## src/rtl/gpi_debounce.sv

```systemverilog
// rtl/gpi_debounce.sv - multi-channel synchronised input debouncer with CSR-programmable filter time
module gpi_debounce #(
  parameter logic [4:0]            BASE_ADDR  = 5'h1d,
  parameter int                    NUM_INPUTS = 7,
  parameter logic [NUM_INPUTS-1:0] DFL_STATE  = {NUM_INPUTS{1'b0}},
  parameter logic [7:0]            DFL_TIME   = 8'd32
) (
  input  logic                  clk,
  input  logic                  rst,
  input  logic                  ce,
  input  logic [4:0]            csr_a,
  input  logic [7:0]            csr_di,
  input  logic                  csr_we,
  output logic [7:0]            csr_do,
  input  logic [NUM_INPUTS-1:0] in,
  output logic [NUM_INPUTS-1:0] out,
  output logic [NUM_INPUTS-1:0] out_posedge,
  output logic [NUM_INPUTS-1:0] out_negedge
);

  localparam logic [4:0] TIME_ADDR   = BASE_ADDR;
  localparam logic [4:0] BYPASS_ADDR = BASE_ADDR + 5'd1;

  logic [NUM_INPUTS-1:0]      sync1_q, sync1_d;
  logic [NUM_INPUTS-1:0]      sync2_q, sync2_d;
  logic [NUM_INPUTS-1:0]      out_q, out_d;
  logic [NUM_INPUTS-1:0]      pos_q, pos_d;
  logic [NUM_INPUTS-1:0]      neg_q, neg_d;
  logic [NUM_INPUTS-1:0][7:0] cnt_q, cnt_d;
  logic [7:0]                 time_q, time_d;
  logic [NUM_INPUTS-1:0]      bypass_q, bypass_d;
  logic                       time_we;
  logic                       bypass_we;
  logic [7:0]                 bypass_rd;

  // CSR write decode and next-value selection for the config registers
  always_comb begin
    time_we   = csr_we && (csr_a == TIME_ADDR);
    bypass_we = csr_we && (csr_a == BYPASS_ADDR);
    time_d    = time_we ? csr_di : time_q;
    bypass_d  = bypass_we ? csr_di[NUM_INPUTS-1:0] : bypass_q;
  end

  // Combinational CSR read; returns zero off-address so several blocks can be OR-ed onto one bus
  always_comb begin
    bypass_rd = 8'h00;
    bypass_rd[NUM_INPUTS-1:0] = bypass_q;
    csr_do = 8'h00;
    if (csr_a == TIME_ADDR) begin
      csr_do = time_q;
    end else if (csr_a == BYPASS_ADDR) begin
      csr_do = bypass_rd;
    end
  end

  // Per-channel synchroniser shift and stability filter with edge-strobe generation
  always_comb begin
    sync1_d = in;
    sync2_d = sync1_q;
    out_d   = out_q;
    cnt_d   = cnt_q;
    pos_d   = '0;
    neg_d   = '0;
    for (int i = 0; i < NUM_INPUTS; i++) begin
      if (time_we) begin
        // A new debounce time invalidates every partial count; levels hold.
        cnt_d[i] = 8'd0;
      end else if (sync2_q[i] == out_q[i]) begin
        cnt_d[i] = 8'd0;
      end else if ((time_q == 8'd0) || bypass_q[i]) begin
        // Unfiltered channel: follow the synchronised pin directly.
        out_d[i] = sync2_q[i];
        pos_d[i] = sync2_q[i];
        neg_d[i] = ~sync2_q[i];
        cnt_d[i] = 8'd0;
      end else if (ce && (cnt_q[i] == time_q - 8'd1)) begin
        out_d[i] = sync2_q[i];
        pos_d[i] = sync2_q[i];
        neg_d[i] = ~sync2_q[i];
        cnt_d[i] = 8'd0;
      end else if (ce) begin
        cnt_d[i] = cnt_q[i] + 8'd1;
      end
    end
  end

  // State registers; reset forces default levels so no strobe can appear on release
  always_ff @(posedge clk or posedge rst) begin
    if (rst) begin
      sync1_q  <= DFL_STATE;
      sync2_q  <= DFL_STATE;
      out_q    <= DFL_STATE;
      pos_q    <= '0;
      neg_q    <= '0;
      cnt_q    <= '0;
      time_q   <= DFL_TIME;
      bypass_q <= '0;
    end else begin
      sync1_q  <= sync1_d;
      sync2_q  <= sync2_d;
      out_q    <= out_d;
      pos_q    <= pos_d;
      neg_q    <= neg_d;
      cnt_q    <= cnt_d;
      time_q   <= time_d;
      bypass_q <= bypass_d;
    end
  end

  assign out         = out_q;
  assign out_posedge = pos_q;
  assign out_negedge = neg_q;

endmodule

```

## config.mk

```make
export PLATFORM = ihp-sg13g2
export DESIGN_NAME = gpi_debounce
export DESIGN_NICKNAME = d
export VERILOG_FILES = /design/src/rtl/gpi_debounce.sv
export SDC_FILE = /design/constraint.sdc
export NUM_CORES = 1
export LEC_CHECK = 0
export ABC_AREA = 1
export BUFFER_PORTS_ARGS = -buffer_cell sg13g2_buf_2
export CORE_MARGIN = 17
export CORE_UTILIZATION = 40
export CTS_CLUSTER_SIZE = 8
export DETAILED_ROUTE_END_ITERATION = 8
export PLACE_DENSITY_LB_ADDON = 0.05
export SYNTH_ARGS = -nofsm -noshare
export SYNTH_HDL_FRONTEND = slang
export SYNTH_SLANG_ARGS = --single-unit
```

## constraint.sdc

```tcl
create_clock -name clk -period 5.89 [get_ports clk]
set_input_delay 1.178 -clock clk [delete_from_list [all_inputs] [get_ports clk]]
set_output_delay 1.178 -clock clk [all_outputs]
set_load 0.03 [all_outputs]
```

# Yosys cells after proc, flatten, opt, wreduce, memory -nomap -nowiden
# Index checks and enable logic that the tools add are counted.
[totals]
mem_bits_rw = 0
mem_count = 0
romBits = 0
reg_bits = 106
latch_bits = 0
output_inout_bits = 29
input_bits = 24
[classes]
bitwise_logic = 15
n_div = 0
muxes = 107
shift = 0
mul = 0
eq_ne = 16
addsub = 8
reduce_logical = 38
n_lt_le_gt_ge = 0
[op_table]
columns = ["operator", "n"]
rows = [
  ["$mux W8", 36],
  ["$mux W1", 70],
  ["$add A8 B1 Y8 const B", 7],
  ["$eq A8 B8 Y1", 7],
  ["$reduce_bool A5 Y1", 7],
  ["$reduce_and A3 Y1", 7],
  ["$not A1 Y1", 15],
  ["$reduce_bool A2 Y1", 7],
  ["$eq A5 B5 Y1 const B", 2],
  ["$logic_and A1 B1 Y1", 9],
  ["$logic_not A8 Y1", 1],
  ["$sub A8 B1 Y8 const B", 1],
  ["$eq A1 B1 Y1", 7],
  ["$logic_or A1 B1 Y1", 7],
  ["$mux W7", 1],
]

# Logic depth before layout (Yosys ltp)
# Gate-level depths: netlist of run 1.
[logic_depth]
depth_word = 7
mapped_depth = 17

# Worst setup path before layout of run 1
# OpenSTA, ideal clock, no wires.
[synth_path]
kind = "in2out"
startpoint = "in csr_a[2]"
endpoint = "out csr_do[0]"
arrival_ns = 1.766
n_path_buf = 0
slack_ns = 2.946
stages = 4
path_cell_list = "nand2_1 -> nor3_1 -> nand2_1 -> o21ai_1"
[synth_via]
elab_chain_len = 3
word_cells_on_any_way = 4
[synth_rtl]
columns = ["item", "line_no", "rtl"]
rows = [
  ["from (decl)", "11", "input logic [4:0] csr_a,"],
  ["$eq A5 B5 Y1", "51", "end else if (csr_a == BYPASS_ADDR) begin"],
  ["$mux W7", "51", ""],
  ["$mux W8 *", "49", "if (csr_a == TIME_ADDR) begin"],
  ["to (decl)", "14", "output logic [7:0] csr_do,"],
]
# Every way passes the cells marked *; elsewhere a longest branch is shown, timed or not.

# Worst setup path in the final report of run 1
[layout_path]
startpoint = "in csr_a[2]"
endpoint = "out csr_do[1]"
# The elaborated chain is that of the path after synthesis.

==> impl_summary.log, run 1 <==
[metrics] final critical-path required period: 3.22 ns
[metrics] initial antenna violation count: 0
[metrics] pin count of the biggest net entering global routing: 17
[metrics] area added between synthesis and finish: 11.1%
[metrics] first drt pass iteration count: 4
[metrics] routed vias/inst: 5.66
[metrics] category of the most critical setup path: in2out
[metrics] remaining number of nets flagged by the antenna check after routing: 0
[metrics] Layout Skew: 0.00313 ns
[metrics] buffer type at the clock tree root: sg13g2_buf_8
[metrics] Worst Max-Slew Pin Slew: 0.480 ns
[metrics] Required @ worst endpoint: 4.71 ns
[metrics] share of layout cells above drive strength 1: 10.5%
[metrics] number of max-fanout violations in the final report: 1
[metrics] sequential area share after synthesis: 49.5%
[metrics] flip-flop and latch count after synthesis: 106
[metrics] row cnt: 42
[metrics] leakage power of the design: 0.920 uW
[metrics] final core utilization: 45.6%
[metrics] Max rail drop VDD: 1810 uV
[metrics] max-capacitance violation count: 0
[metrics] cts hold-fix bufs: 0
[metrics] count of endpoints failing hold in the final timing report: 0
[metrics] post-route setup TNS: 0 ns
[metrics] max-slew violation count: 0
[metrics] Initial Util: 41.0%
[metrics] count of input and output buffers: 52
[metrics] layout net count: 828
[metrics] syn_area_per_cell: 14.3 sq um
[metrics] Core Box Area: 25600 sq um
[metrics] area of the mapped netlist: 10500 sq um
[metrics] deepest clock path buffer count: 2
[metrics] total die area: 38400 sq um
[metrics] Filler Cells Inserted: 1580
[metrics] Yosys warning total: 1
[metrics] post-layout instance area: 11700 sq um
[metrics] setup repair bufs after CTS: 0
[metrics] part of the cycle the worst path needs: 54.6%
[metrics] num ports: 53
[metrics] global router's overall resource usage: 7.01%
[metrics] class of the tightest hold or removal check: reg2reg
[metrics] number of design rule violations left after detail routing: 0
[metrics] synthesized instance count: 732
[metrics] antenna diode count: 0
[metrics] highest-count cells in the layout ignoring fill and taps: sg13g2_nand2_1 (190), sg13g2_nor2_1 (113), sg13g2_dfrbpq_1 (106), sg13g2_inv_1 (74), sg13g2_nand3_1 (64)
[metrics] post-synth top area share: 49.5%
[metrics] number of DRC violations after detailed-routing iteration 0: 183
[metrics] clock tree from TritonCTS: built
[metrics] total number of vias: 4574
[metrics] CTS clock-pin slew for the worst setup and hold paths: 0.03 ns
[metrics] WL/cell: 23.6 microns
[metrics] outcome: finished with violations
[metrics] grt ovf: 0
[metrics] arrival time of data at the critical path endpoint: 2.04 ns
[metrics] insertion delay to the later sink of the worst-skew pair: 0.30 ns
[metrics] HPWL reported at the end of detailed placement: 14400 microns
[metrics] syn_nets: 756
[metrics] cell type with the highest aggregate area in the netlist: sg13g2_dfrbpq_1
[metrics] Die Wd: 196 microns
[metrics] endpoint kind of the worst setup timing path: primary output
[metrics] Clock H-tree levels: 4
[metrics] floorplan die height: 196 microns
[metrics] clock buffers created by TritonCTS: 17
[metrics] main area contributors after synthesis: sg13g2_dfrbpq_1 (49%), sg13g2_nand2_1 (13%), sg13g2_nor2_1 (7.8%)
[metrics] first-pass GRT wire length: 30800 microns
[metrics] timing-limited maximum frequency: 311 MHz
[metrics] violations in the final reports: fanout limit
[metrics] Tapcell Cnt: 0
[metrics] number of failing setup endpoints in the final timing report: 0
[metrics] global placement routability congestion: 0.507
[metrics] post-cts repair resize count: 0
[metrics] power per unit of standard cell area: 192 nW/um^2
[metrics] total power draw: 2240 uW
[metrics] worst-path fanout max: 8
[metrics] most frequent standard cell in the layout excluding fill and tap cells: sg13g2_nand2_1
[metrics] startpoint type of the worst setup path: input pin
[metrics] vias in the first global route: 4815
[metrics] routed wire length: 19100 microns
[metrics] distinct cell type count of the synthesized netlist: 22
[metrics] unrepaired setup endpoints after global routing: no
[metrics] Clock Sinks: 106
[metrics] relative slew slack: 80.9%
[metrics] cell area after placement: 10900 sq um
[per-stage QoR]
step                      hold slack [ns]  worst slack, ns  std cells
after floorplan                     0.184             2.68        732
after detailed placement            0.184             2.65        785
after global placement              0.184             2.70        785
final                               0.191             2.67        808
after CTS                           0.191             2.65        808
after global routing                0.181             2.57        808
[worst paths after layout]
kind                                       start                     to  slack (ns)  cells after the start
hold / removal              sync1_q[3]$_DFF_PP0_   sync2_q[3]$_DFF_PP0_        0.19                      0
min in group asynchronous                    rst  time_q[5]$_DFFE_PP1P_        1.21                      2
max in group asynchronous                    rst   cnt_q[3]$_DFFE_PP0P_        3.60                      7
hold reg to reg             sync1_q[3]$_DFF_PP0_   sync2_q[3]$_DFF_PP0_        0.19                      0
setup reg to reg           time_q[0]$_DFFE_PP0P_  cnt_q[49]$_DFFE_PP0P_        3.80                     11
setup / recovery                        csr_a[2]              csr_do[1]        2.67                      6
[synth_stat cells]
library cell and count:
sg13g2_nand3_1 64, sg13g2_buf_1 10, sg13g2_dfrbpq_1 106, sg13g2_nand2b_1 24
sg13g2_nor2b_1 9, sg13g2_nand2_2 12, sg13g2_mux2_1 2, sg13g2_nor3_1 6
sg13g2_inv_1 68, sg13g2_xor2_1 28, sg13g2_nand4_1 4, sg13g2_o21ai_1 27
sg13g2_buf_8 4, sg13g2_and2_1 1, sg13g2_a21oi_1 15, sg13g2_a22oi_1 1
sg13g2_nor2_2 4, sg13g2_buf_4 1, sg13g2_buf_2 12, sg13g2_xnor2_1 31
sg13g2_nand2_1 190, sg13g2_nor2_1 113
[kinds of logic (layout without fill, tap and decap cells)]
| family | Yosys count | in the layout | share of synthesized area (%) |
|---|---|---|---|
| AOI/OAI and AO/OA | 43 | 43 | 3.73 |
| xor gates and xnor gates | 59 | 59 | 8.16 |
| buffers and inverters | 95 | 171 | 6.29 |
| DFF | 106 | 106 | 49.5 |
| muxes | 2 | 2 | 0.346 |
| and+or+nand+nor | 427 | 427 | 32.0 |
[layout make-up]
class                   instances  area, sq um  area share [%]
inverters                      68          370            3.17
clock buffers                  17          749            6.42
repair buffers                 80          675            5.79
clock inverters                 6         32.7           0.280
multi-input cells             531         4640            39.8
flip-flops and latches        106         5190            44.5
[sequential cells by signal (all words and copies together), names as in the netlist]
register,count
out_negedge,7
out,7
out_posedge,7
sync1_q,7
sync2_q,7
bypass_q,7
cnt_q,56
time_q,8
[critical path, stage by stage]
cell	delay, ns
sg13g2_buf_2	0.05
sg13g2_nand2_1	0.06
sg13g2_nor3_1	0.40
sg13g2_nand2_1	0.12
sg13g2_o21ai_1	0.08
sg13g2_buf_2	0.15
[routing by layer]
| metal | share of wire (%) | track usage (%) | up-vias | routed length [microns] |
|---|---|---|---|---|
| Metal5 | 0 | 0 | - | 0 |
| Metal4 | 0.96 | 0 | 0 | 184 |
| Metal3 | 49 | 12.1 | 24 | 9270 |
| Metal2 | 51 | 16.5 | 2052 | 9650 |
| Metal1 | - | - | 2498 | - |
[power breakdown]
group | internal (uW) | switching [uW]
Sequential | 1110 | 63.0
Clock | 410 | 213
Combinational | 166 | 279
Total | 1690 | 555
No activity file was read; power rests on OpenSTA's default activity.
==> run 2, diff against run 1 <==
Clock period 5.89 ns to 3.2 ns, I/O delays scaled along.
==> impl_summary.log, run 2 (synthesized netlist as in run 1, its figures left out) <==
[metrics] post-cts repair resize count: 0
[metrics] row cnt: 42
[metrics] part of the cycle the worst path needs: 69.6%
[metrics] total number of vias: 4512
[metrics] number of max-fanout violations in the final report: 1
[metrics] HPWL reported at the end of detailed placement: 14900 microns
[metrics] timing-limited maximum frequency: 449 MHz
[metrics] Worst Hold End: sync2_q[6]$_DFF_PP0_
[metrics] critical path launch point: csr_a[2]
[metrics] clock buffers created by TritonCTS: 17
[metrics] power per unit of standard cell area: 353 nW/um^2
[metrics] outcome: finished with violations
[metrics] clock tree from TritonCTS: built
[metrics] Slowest cell on crit path: sg13g2_nor3_1
[metrics] Clock Sinks: 106
[metrics] initial antenna violation count: 0
[metrics] max-capacitance violation count: 0
[metrics] worst-path fanout max: 8
[metrics] register area: 5190 sq um
[metrics] deepest clock path buffer count: 2
[metrics] layout net count: 828
[metrics] Clock H-tree levels: 4
[metrics] class of the tightest hold or removal check: reg2reg
[metrics] final hold slack: 0.193 ns
[metrics] Core Box Area: 25600 sq um
[metrics] vias in the first global route: 4737
[metrics] Tapcell Cnt: 0
[metrics] floorplan die height: 196 microns
[metrics] buffer type at the clock tree root: sg13g2_buf_8
[metrics] logic depth of the worst register-to-register path: 12
[metrics] number of cells on the worst hold path: 0
[metrics] relative slew slack: 78.9%
[metrics] cts hold-fix bufs: 0
[metrics] first drt pass iteration count: 4
[metrics] antenna diode count: 0
[metrics] category of the most critical setup path: in2out
[metrics] setup ws final: 0.972 ns
[metrics] count of input and output buffers: 52
[metrics] max-slew violation count: 0
[metrics] most frequent standard cell in the layout excluding fill and tap cells: sg13g2_nand2_1
[metrics] Worst Max-Slew Pin Slew: 0.530 ns
[metrics] first-pass GRT wire length: 30900 microns
[metrics] arrival time of data at the critical path endpoint: 1.59 ns
[metrics] area of the multi-input gates: 4640 sq um
[metrics] insertion delay to the later sink of the worst-skew pair: 0.31 ns
[metrics] global placement routability congestion: 0.502
[metrics] leakage power of the design: 0.917 uW
[metrics] Initial Util: 41.0%
[metrics] Max rail drop VDD: 11300 uV
[metrics] cells along the critical path: buf_2 > nand2_1 > nor3_1 > nand2_1 > o21ai_1 > buf_2
[metrics] final core utilization: 45.6%
[metrics] Biggest register: cnt_q
[metrics] count of endpoints failing hold in the final timing report: 0
[metrics] Filler Cells Inserted: 1585
[metrics] total die area: 38400 sq um
[metrics] num ports: 53
[metrics] WL/cell: 24.0 microns
[metrics] unrepaired setup endpoints after global routing: no
[metrics] Required @ worst endpoint: 2.56 ns
[metrics] flip-flop count of the largest register after layout: 56
[metrics] highest-count cells in the layout ignoring fill and taps: sg13g2_nand2_1 (190), sg13g2_nor2_1 (113), sg13g2_dfrbpq_1 (106), sg13g2_inv_1 (74), sg13g2_nand3_1 (64)
[metrics] global router's overall resource usage: 7.02%
[metrics] fin cells: 808
[metrics] number of design rule violations left after detail routing: 0
[metrics] RR Startpoint: time_q[0]$_DFFE_PP0P_
[metrics] setup slack on the worst flop-to-flop path: 1.17 ns
[metrics] final critical-path required period: 2.23 ns
[metrics] number of DRC violations after detailed-routing iteration 0: 170
[metrics] share of layout cells above drive strength 1: 10.5%
[metrics] worst flop-to-flop path endpoint: cnt_q[18]$_DFFE_PP0P_
[metrics] remaining number of nets flagged by the antenna check after routing: 0
[metrics] max incr delay on CP: 0.44 ns
[metrics] setup repair bufs after CTS: 0
[metrics] post-route setup TNS: 0 ns
[metrics] Die Wd: 196 microns
[metrics] startpoint type of the worst setup path: input pin
[metrics] Layout Skew: 0.0107 ns
[metrics] pin count of the biggest net entering global routing: 17
[metrics] top flop regs: cnt_q: 56 flops, time_q: 8 flops
[metrics] violations in the final reports: fanout limit
[metrics] area added between synthesis and finish: 11.1%
[metrics] cell total after placement: 785
[metrics] routed vias/inst: 5.58
[metrics] routed wire length: 19400 microns
[metrics] post-placement setup slack: 0.956 ns
[metrics] grt ovf: 0
[metrics] endpoint kind of the worst setup timing path: primary output
[metrics] number of failing setup endpoints in the final timing report: 0
[metrics] Worst Hold Launch: sync1_q[6]$_DFF_PP0_
[metrics] CTS clock-pin slew for the worst setup and hold paths: 0.03 ns
## run 2: cell counts in the layout (fill, tap and decap cells not counted)
Identical to the previous run, type by type.
## run 2: area by class of cell
type                    count  share of cell area, %
clock inverters             6                  0.280
multi-input cells         531                   39.8
repair buffers             80                   5.79
flip-flops and latches    106                   44.5
inverters                  68                   3.17
clock buffers              17                   6.42
## run 2: per-stage QoR
stage	total power, uW	instance area (sq um)
floorplan	2810	10500
global placement	2990	10900
detailed placement	3000	10900
CTS	4160	11700
global route	4320	11700
finish	4120	11700
## run 2: power by group
part	switching, uW	internal (uW)	total [uW]
clock network	387	755	1140
logic	508	306	813
registers	116	2040	2160
## run 2: how the worst max path moves through the flow
stage,endpoint,slack [ns],cells past startpoint
2_1_floorplan,bypass_q[0]$_DFFE_PP0P_,0.53,1
6_report,csr_do[3],0.97,6
3_3_place_gp,csr_do[3],0.99,6
3_5_place_dp,csr_do[3],0.96,6
4_1_cts,csr_do[3],0.97,6
5_1_grt,csr_do[3],0.88,6
## run 2: layer usage
metal	GRT usage [%]	vias to the layer above	routed length [microns]
Metal5	0	-	8
Metal4	0	2	207
Metal3	12.1	31	9210
Metal2	16.4	1973	9950
Metal1	-	2506	-
## run 2: critical path, delay by kind of cell
kind | cells | cell delay, ns
AND/OR/NAND/NOR | 3 | 0.64
buffers and inverters | 2 | 0.21
AO/OA/AOI/OAI | 1 | 0.10
==> run 3, diff against run 2 <==
Settings changed: ABC_AREA 1 to 0.
Clock period 3.2 ns to 2.2 ns, I/O delays scaled along.
==> impl_summary.log, run 3 <==
[metrics] relative slew slack: 79.6%
[metrics] num ports: 53
[metrics] cells along the critical path: nor4_2 > buf_1 > buf_1 > nor2_1 > nor2_1 > nand4_1 > o21ai_1 > mux2_1
[metrics] post-route setup TNS: 0 ns
[metrics] arrival time of data at the critical path endpoint: 2.17 ns
[metrics] share of layout cells above drive strength 1: 10.3%
[metrics] synthesized instance count: 771
[metrics] Biggest register: cnt_q
[metrics] leakage power of the design: 1.07 uW
[metrics] register area: 5190 sq um
[metrics] Filler Cells Inserted: 1808
[metrics] setup repair bufs after CTS: 0
[metrics] vias in the first global route: 5619
[metrics] Comb pwr share: 23.2%
[metrics] violations in the final reports: fanout limit
[metrics] max-slew violation count: 0
[metrics] syn_area_per_cell: 15.7 sq um
[metrics] cell type with the highest aggregate area in the netlist: sg13g2_dfrbpq_1
[metrics] Worst Hold Launch: sync1_q[3]$_DFF_PP0_
[metrics] layout net count: 868
[metrics] Clock power frac: 26.9%
[metrics] switching fraction of total power: 26.3%
[metrics] highest-count cells in the layout ignoring fill and taps: sg13g2_dfrbpq_1 (106), sg13g2_nor2_1 (68), sg13g2_buf_1 (63), sg13g2_buf_2 (58), sg13g2_xnor2_1 (49)
[metrics] Tapcell Cnt: 0
[metrics] top cells by count, synth: sg13g2_dfrbpq_1 (106), sg13g2_nor2_1 (68), sg13g2_xnor2_1 (49), sg13g2_o21ai_1 (43), sg13g2_buf_1 (41)
[metrics] share of power burned in registers: 49.8%
[metrics] distinct cell type count of the synthesized netlist: 33
[metrics] initial antenna violation count: 0
[metrics] count of endpoints failing hold in the final timing report: 0
[metrics] Slowest cell on crit path: sg13g2_nor4_2
[metrics] number of design rule violations left after detail routing: 0
[metrics] antenna diode count: 0
[metrics] row cnt: 45
[metrics] max-capacitance violation count: 0
[metrics] clock tree from TritonCTS: built
[metrics] CTS clock-pin slew for the worst setup and hold paths: 0.03 ns
[metrics] Required @ worst endpoint: 2.39 ns
[metrics] syn_nets: 795
[metrics] path length in cells of the critical path: 8
[metrics] Max rail drop VDD: 6920 uV
[metrics] routed vias/inst: 6.64
[metrics] HPWL reported at the end of detailed placement: 20100 microns
[metrics] total power draw: 6280 uW
[metrics] RR Startpoint: time_q[0]$_DFFE_PP0P_
[metrics] category of the most critical setup path: reg2reg
[metrics] NetSw: 1650 uW
[metrics] post-cts repair resize count: 0
[metrics] max incr delay on CP: 0.43 ns
[metrics] sequential area share after synthesis: 43.0%
[metrics] total number of vias: 5631
[metrics] part of the cycle the worst path needs: 89.9%
[metrics] worst flop-to-flop path endpoint: out[2]$_DFFE_PP0P_
[metrics] clock buffers created by TritonCTS: 17
[metrics] endpoint kind of the worst setup timing path: flip-flop
[metrics] unrepaired setup endpoints after global routing: no
[metrics] most frequent cell after synthesis: sg13g2_dfrbpq_1
[metrics] post-synth top area share: 43.0%
[metrics] Yosys warning total: 1
[metrics] outcome: finished with violations
[metrics] area of the mapped netlist: 12100 sq um
[metrics] global placement routability congestion: 0.450
[metrics] startpoint type of the worst setup path: flip-flop
[metrics] number of failing setup endpoints in the final timing report: 0
[metrics] number of DRC violations after detailed-routing iteration 0: 288
[metrics] remaining number of nets flagged by the antenna check after routing: 0
[metrics] routed wire length: 26000 microns
[metrics] Worst setup endpoint: out[2]$_DFFE_PP0P_
[metrics] area added between synthesis and finish: 9.84%
[metrics] cts hold-fix bufs: 0
[metrics] pin count of the biggest net entering global routing: 17
[metrics] total die area: 43100 sq um
[metrics] floorplan die height: 208 microns
[metrics] main area contributors after synthesis: sg13g2_dfrbpq_1 (43%), sg13g2_xnor2_1 (5.9%), sg13g2_nor2_1 (4.1%)
[metrics] Clock Sinks: 106
[metrics] flip-flop count of the largest register after layout: 56
[metrics] Clock H-tree levels: 4
[metrics] class of the tightest hold or removal check: reg2reg
[metrics] combined buffer and inverter count along the critical path: 2
[metrics] first drt pass iteration count: 4
[metrics] cell-internal power: 4630 uW
[metrics] critical path launch point: time_q[0]$_DFFE_PP0P_
[metrics] count of input and output buffers: 52
[metrics] Initial Util: 41.0%
[metrics] Worst Max-Slew Pin Slew: 0.511 ns
[metrics] WL/cell: 30.6 microns
[metrics] most frequent standard cell in the layout excluding fill and tap cells: sg13g2_dfrbpq_1
[metrics] Layout Skew: 0.00627 ns
[metrics] top flop regs: cnt_q: 56 flops, time_q: 8 flops
[metrics] logic depth of the worst register-to-register path: 8
[metrics] area of the multi-input gates: 6130 sq um
[metrics] power per unit of standard cell area: 473 nW/um^2
[metrics] deepest clock path buffer count: 2
[metrics] global router's overall resource usage: 8.23%
[metrics] buffer type at the clock tree root: sg13g2_buf_8
[metrics] setup slack on the worst flop-to-flop path: 0.22 ns
[metrics] insertion delay to the later sink of the worst-skew pair: 0.31 ns
[metrics] final critical-path required period: 1.98 ns
[metrics] number of max-fanout violations in the final report: 1
[metrics] worst-path fanout max: 8
[metrics] timing-limited maximum frequency: 505 MHz
[metrics] delay-heaviest family, CP: simple AND/OR/NAND/NOR gates
[metrics] first-pass GRT wire length: 40100 microns
[metrics] grt ovf: 0
[metrics] flip-flop and latch count after synthesis: 106
[metrics] Die Wd: 208 microns
[metrics] Core Box Area: 29500 sq um
[metrics] Primary FF master, synth: sg13g2_dfrbpq_1
[run 3: cells by family after synthesis]
kind of cell | share of synthesized area [%]
AND/OR/NAND/NOR | 28.8
flip-flops | 43.0
AO/OA/AOI/OAI | 8.38
buffers and inverters | 6.22
XOR/XNOR | 9.50
multiplexers | 4.06
[run 3: power by group through the flow]
| stage | Sequential [uW] | Clock (uW) | Combinational [uW] |
|---|---|---|---|
| floorplan | 3110 | 0 | 1120 |
| global placement | 3150 | 0 | 1440 |
| detailed placement | 3160 | 0 | 1450 |
| CTS | 3130 | 1730 | 1460 |
| global route | 3160 | 1800 | 1600 |
| finish | 3130 | 1690 | 1460 |
[run 3: worst min path at each step]
stage	slack, ns	cells past startpoint	end
detailed placement	0.18	0	sync2_q[3]$_DFF_PP0_
CTS	0.19	0	sync2_q[3]$_DFF_PP0_
finish	0.19	0	sync2_q[3]$_DFF_PP0_
global placement	0.18	0	sync2_q[4]$_DFF_PP0_
floorplan	0.18	0	sync2_q[0]$_DFF_PP0_
global route	0.18	1	sync1_q[1]$_DFF_PP0_
[run 3: through the flow]
stage	utilization [%]	hold WS (ns)	instance area [sq um]	setup WS [ns]	std cells
floorplan	-	0.184	12100	0.624	771
global placement	42.3	0.184	12500	0.271	825
detailed placement	42.3	0.184	12500	0.243	825
CTS	45.0	0.193	13300	0.230	848
global route	45.0	0.182	13300	0.0138	848
finish	45.0	0.192	13300	0.221	848
[run 3: cell type report]
class | instances | area share, %
Clock buffer | 17 | 5.65
Clock inverter | 6 | 0.246
Inverter | 29 | 1.20
Multi-Input combinational cell | 568 | 46.2
Sequential cell | 106 | 39.2
Timing Repair Buffer | 122 | 7.53
[run 3: per-layer routing]
layer   GRT usage [%]  vias to the layer above  wire [microns]
Metal1              -                     2886               -
Metal2           21.3                     2589           14300
Metal5              0                        -               0
Metal3           12.5                      156           10800
Metal4         0.0617                        0             798
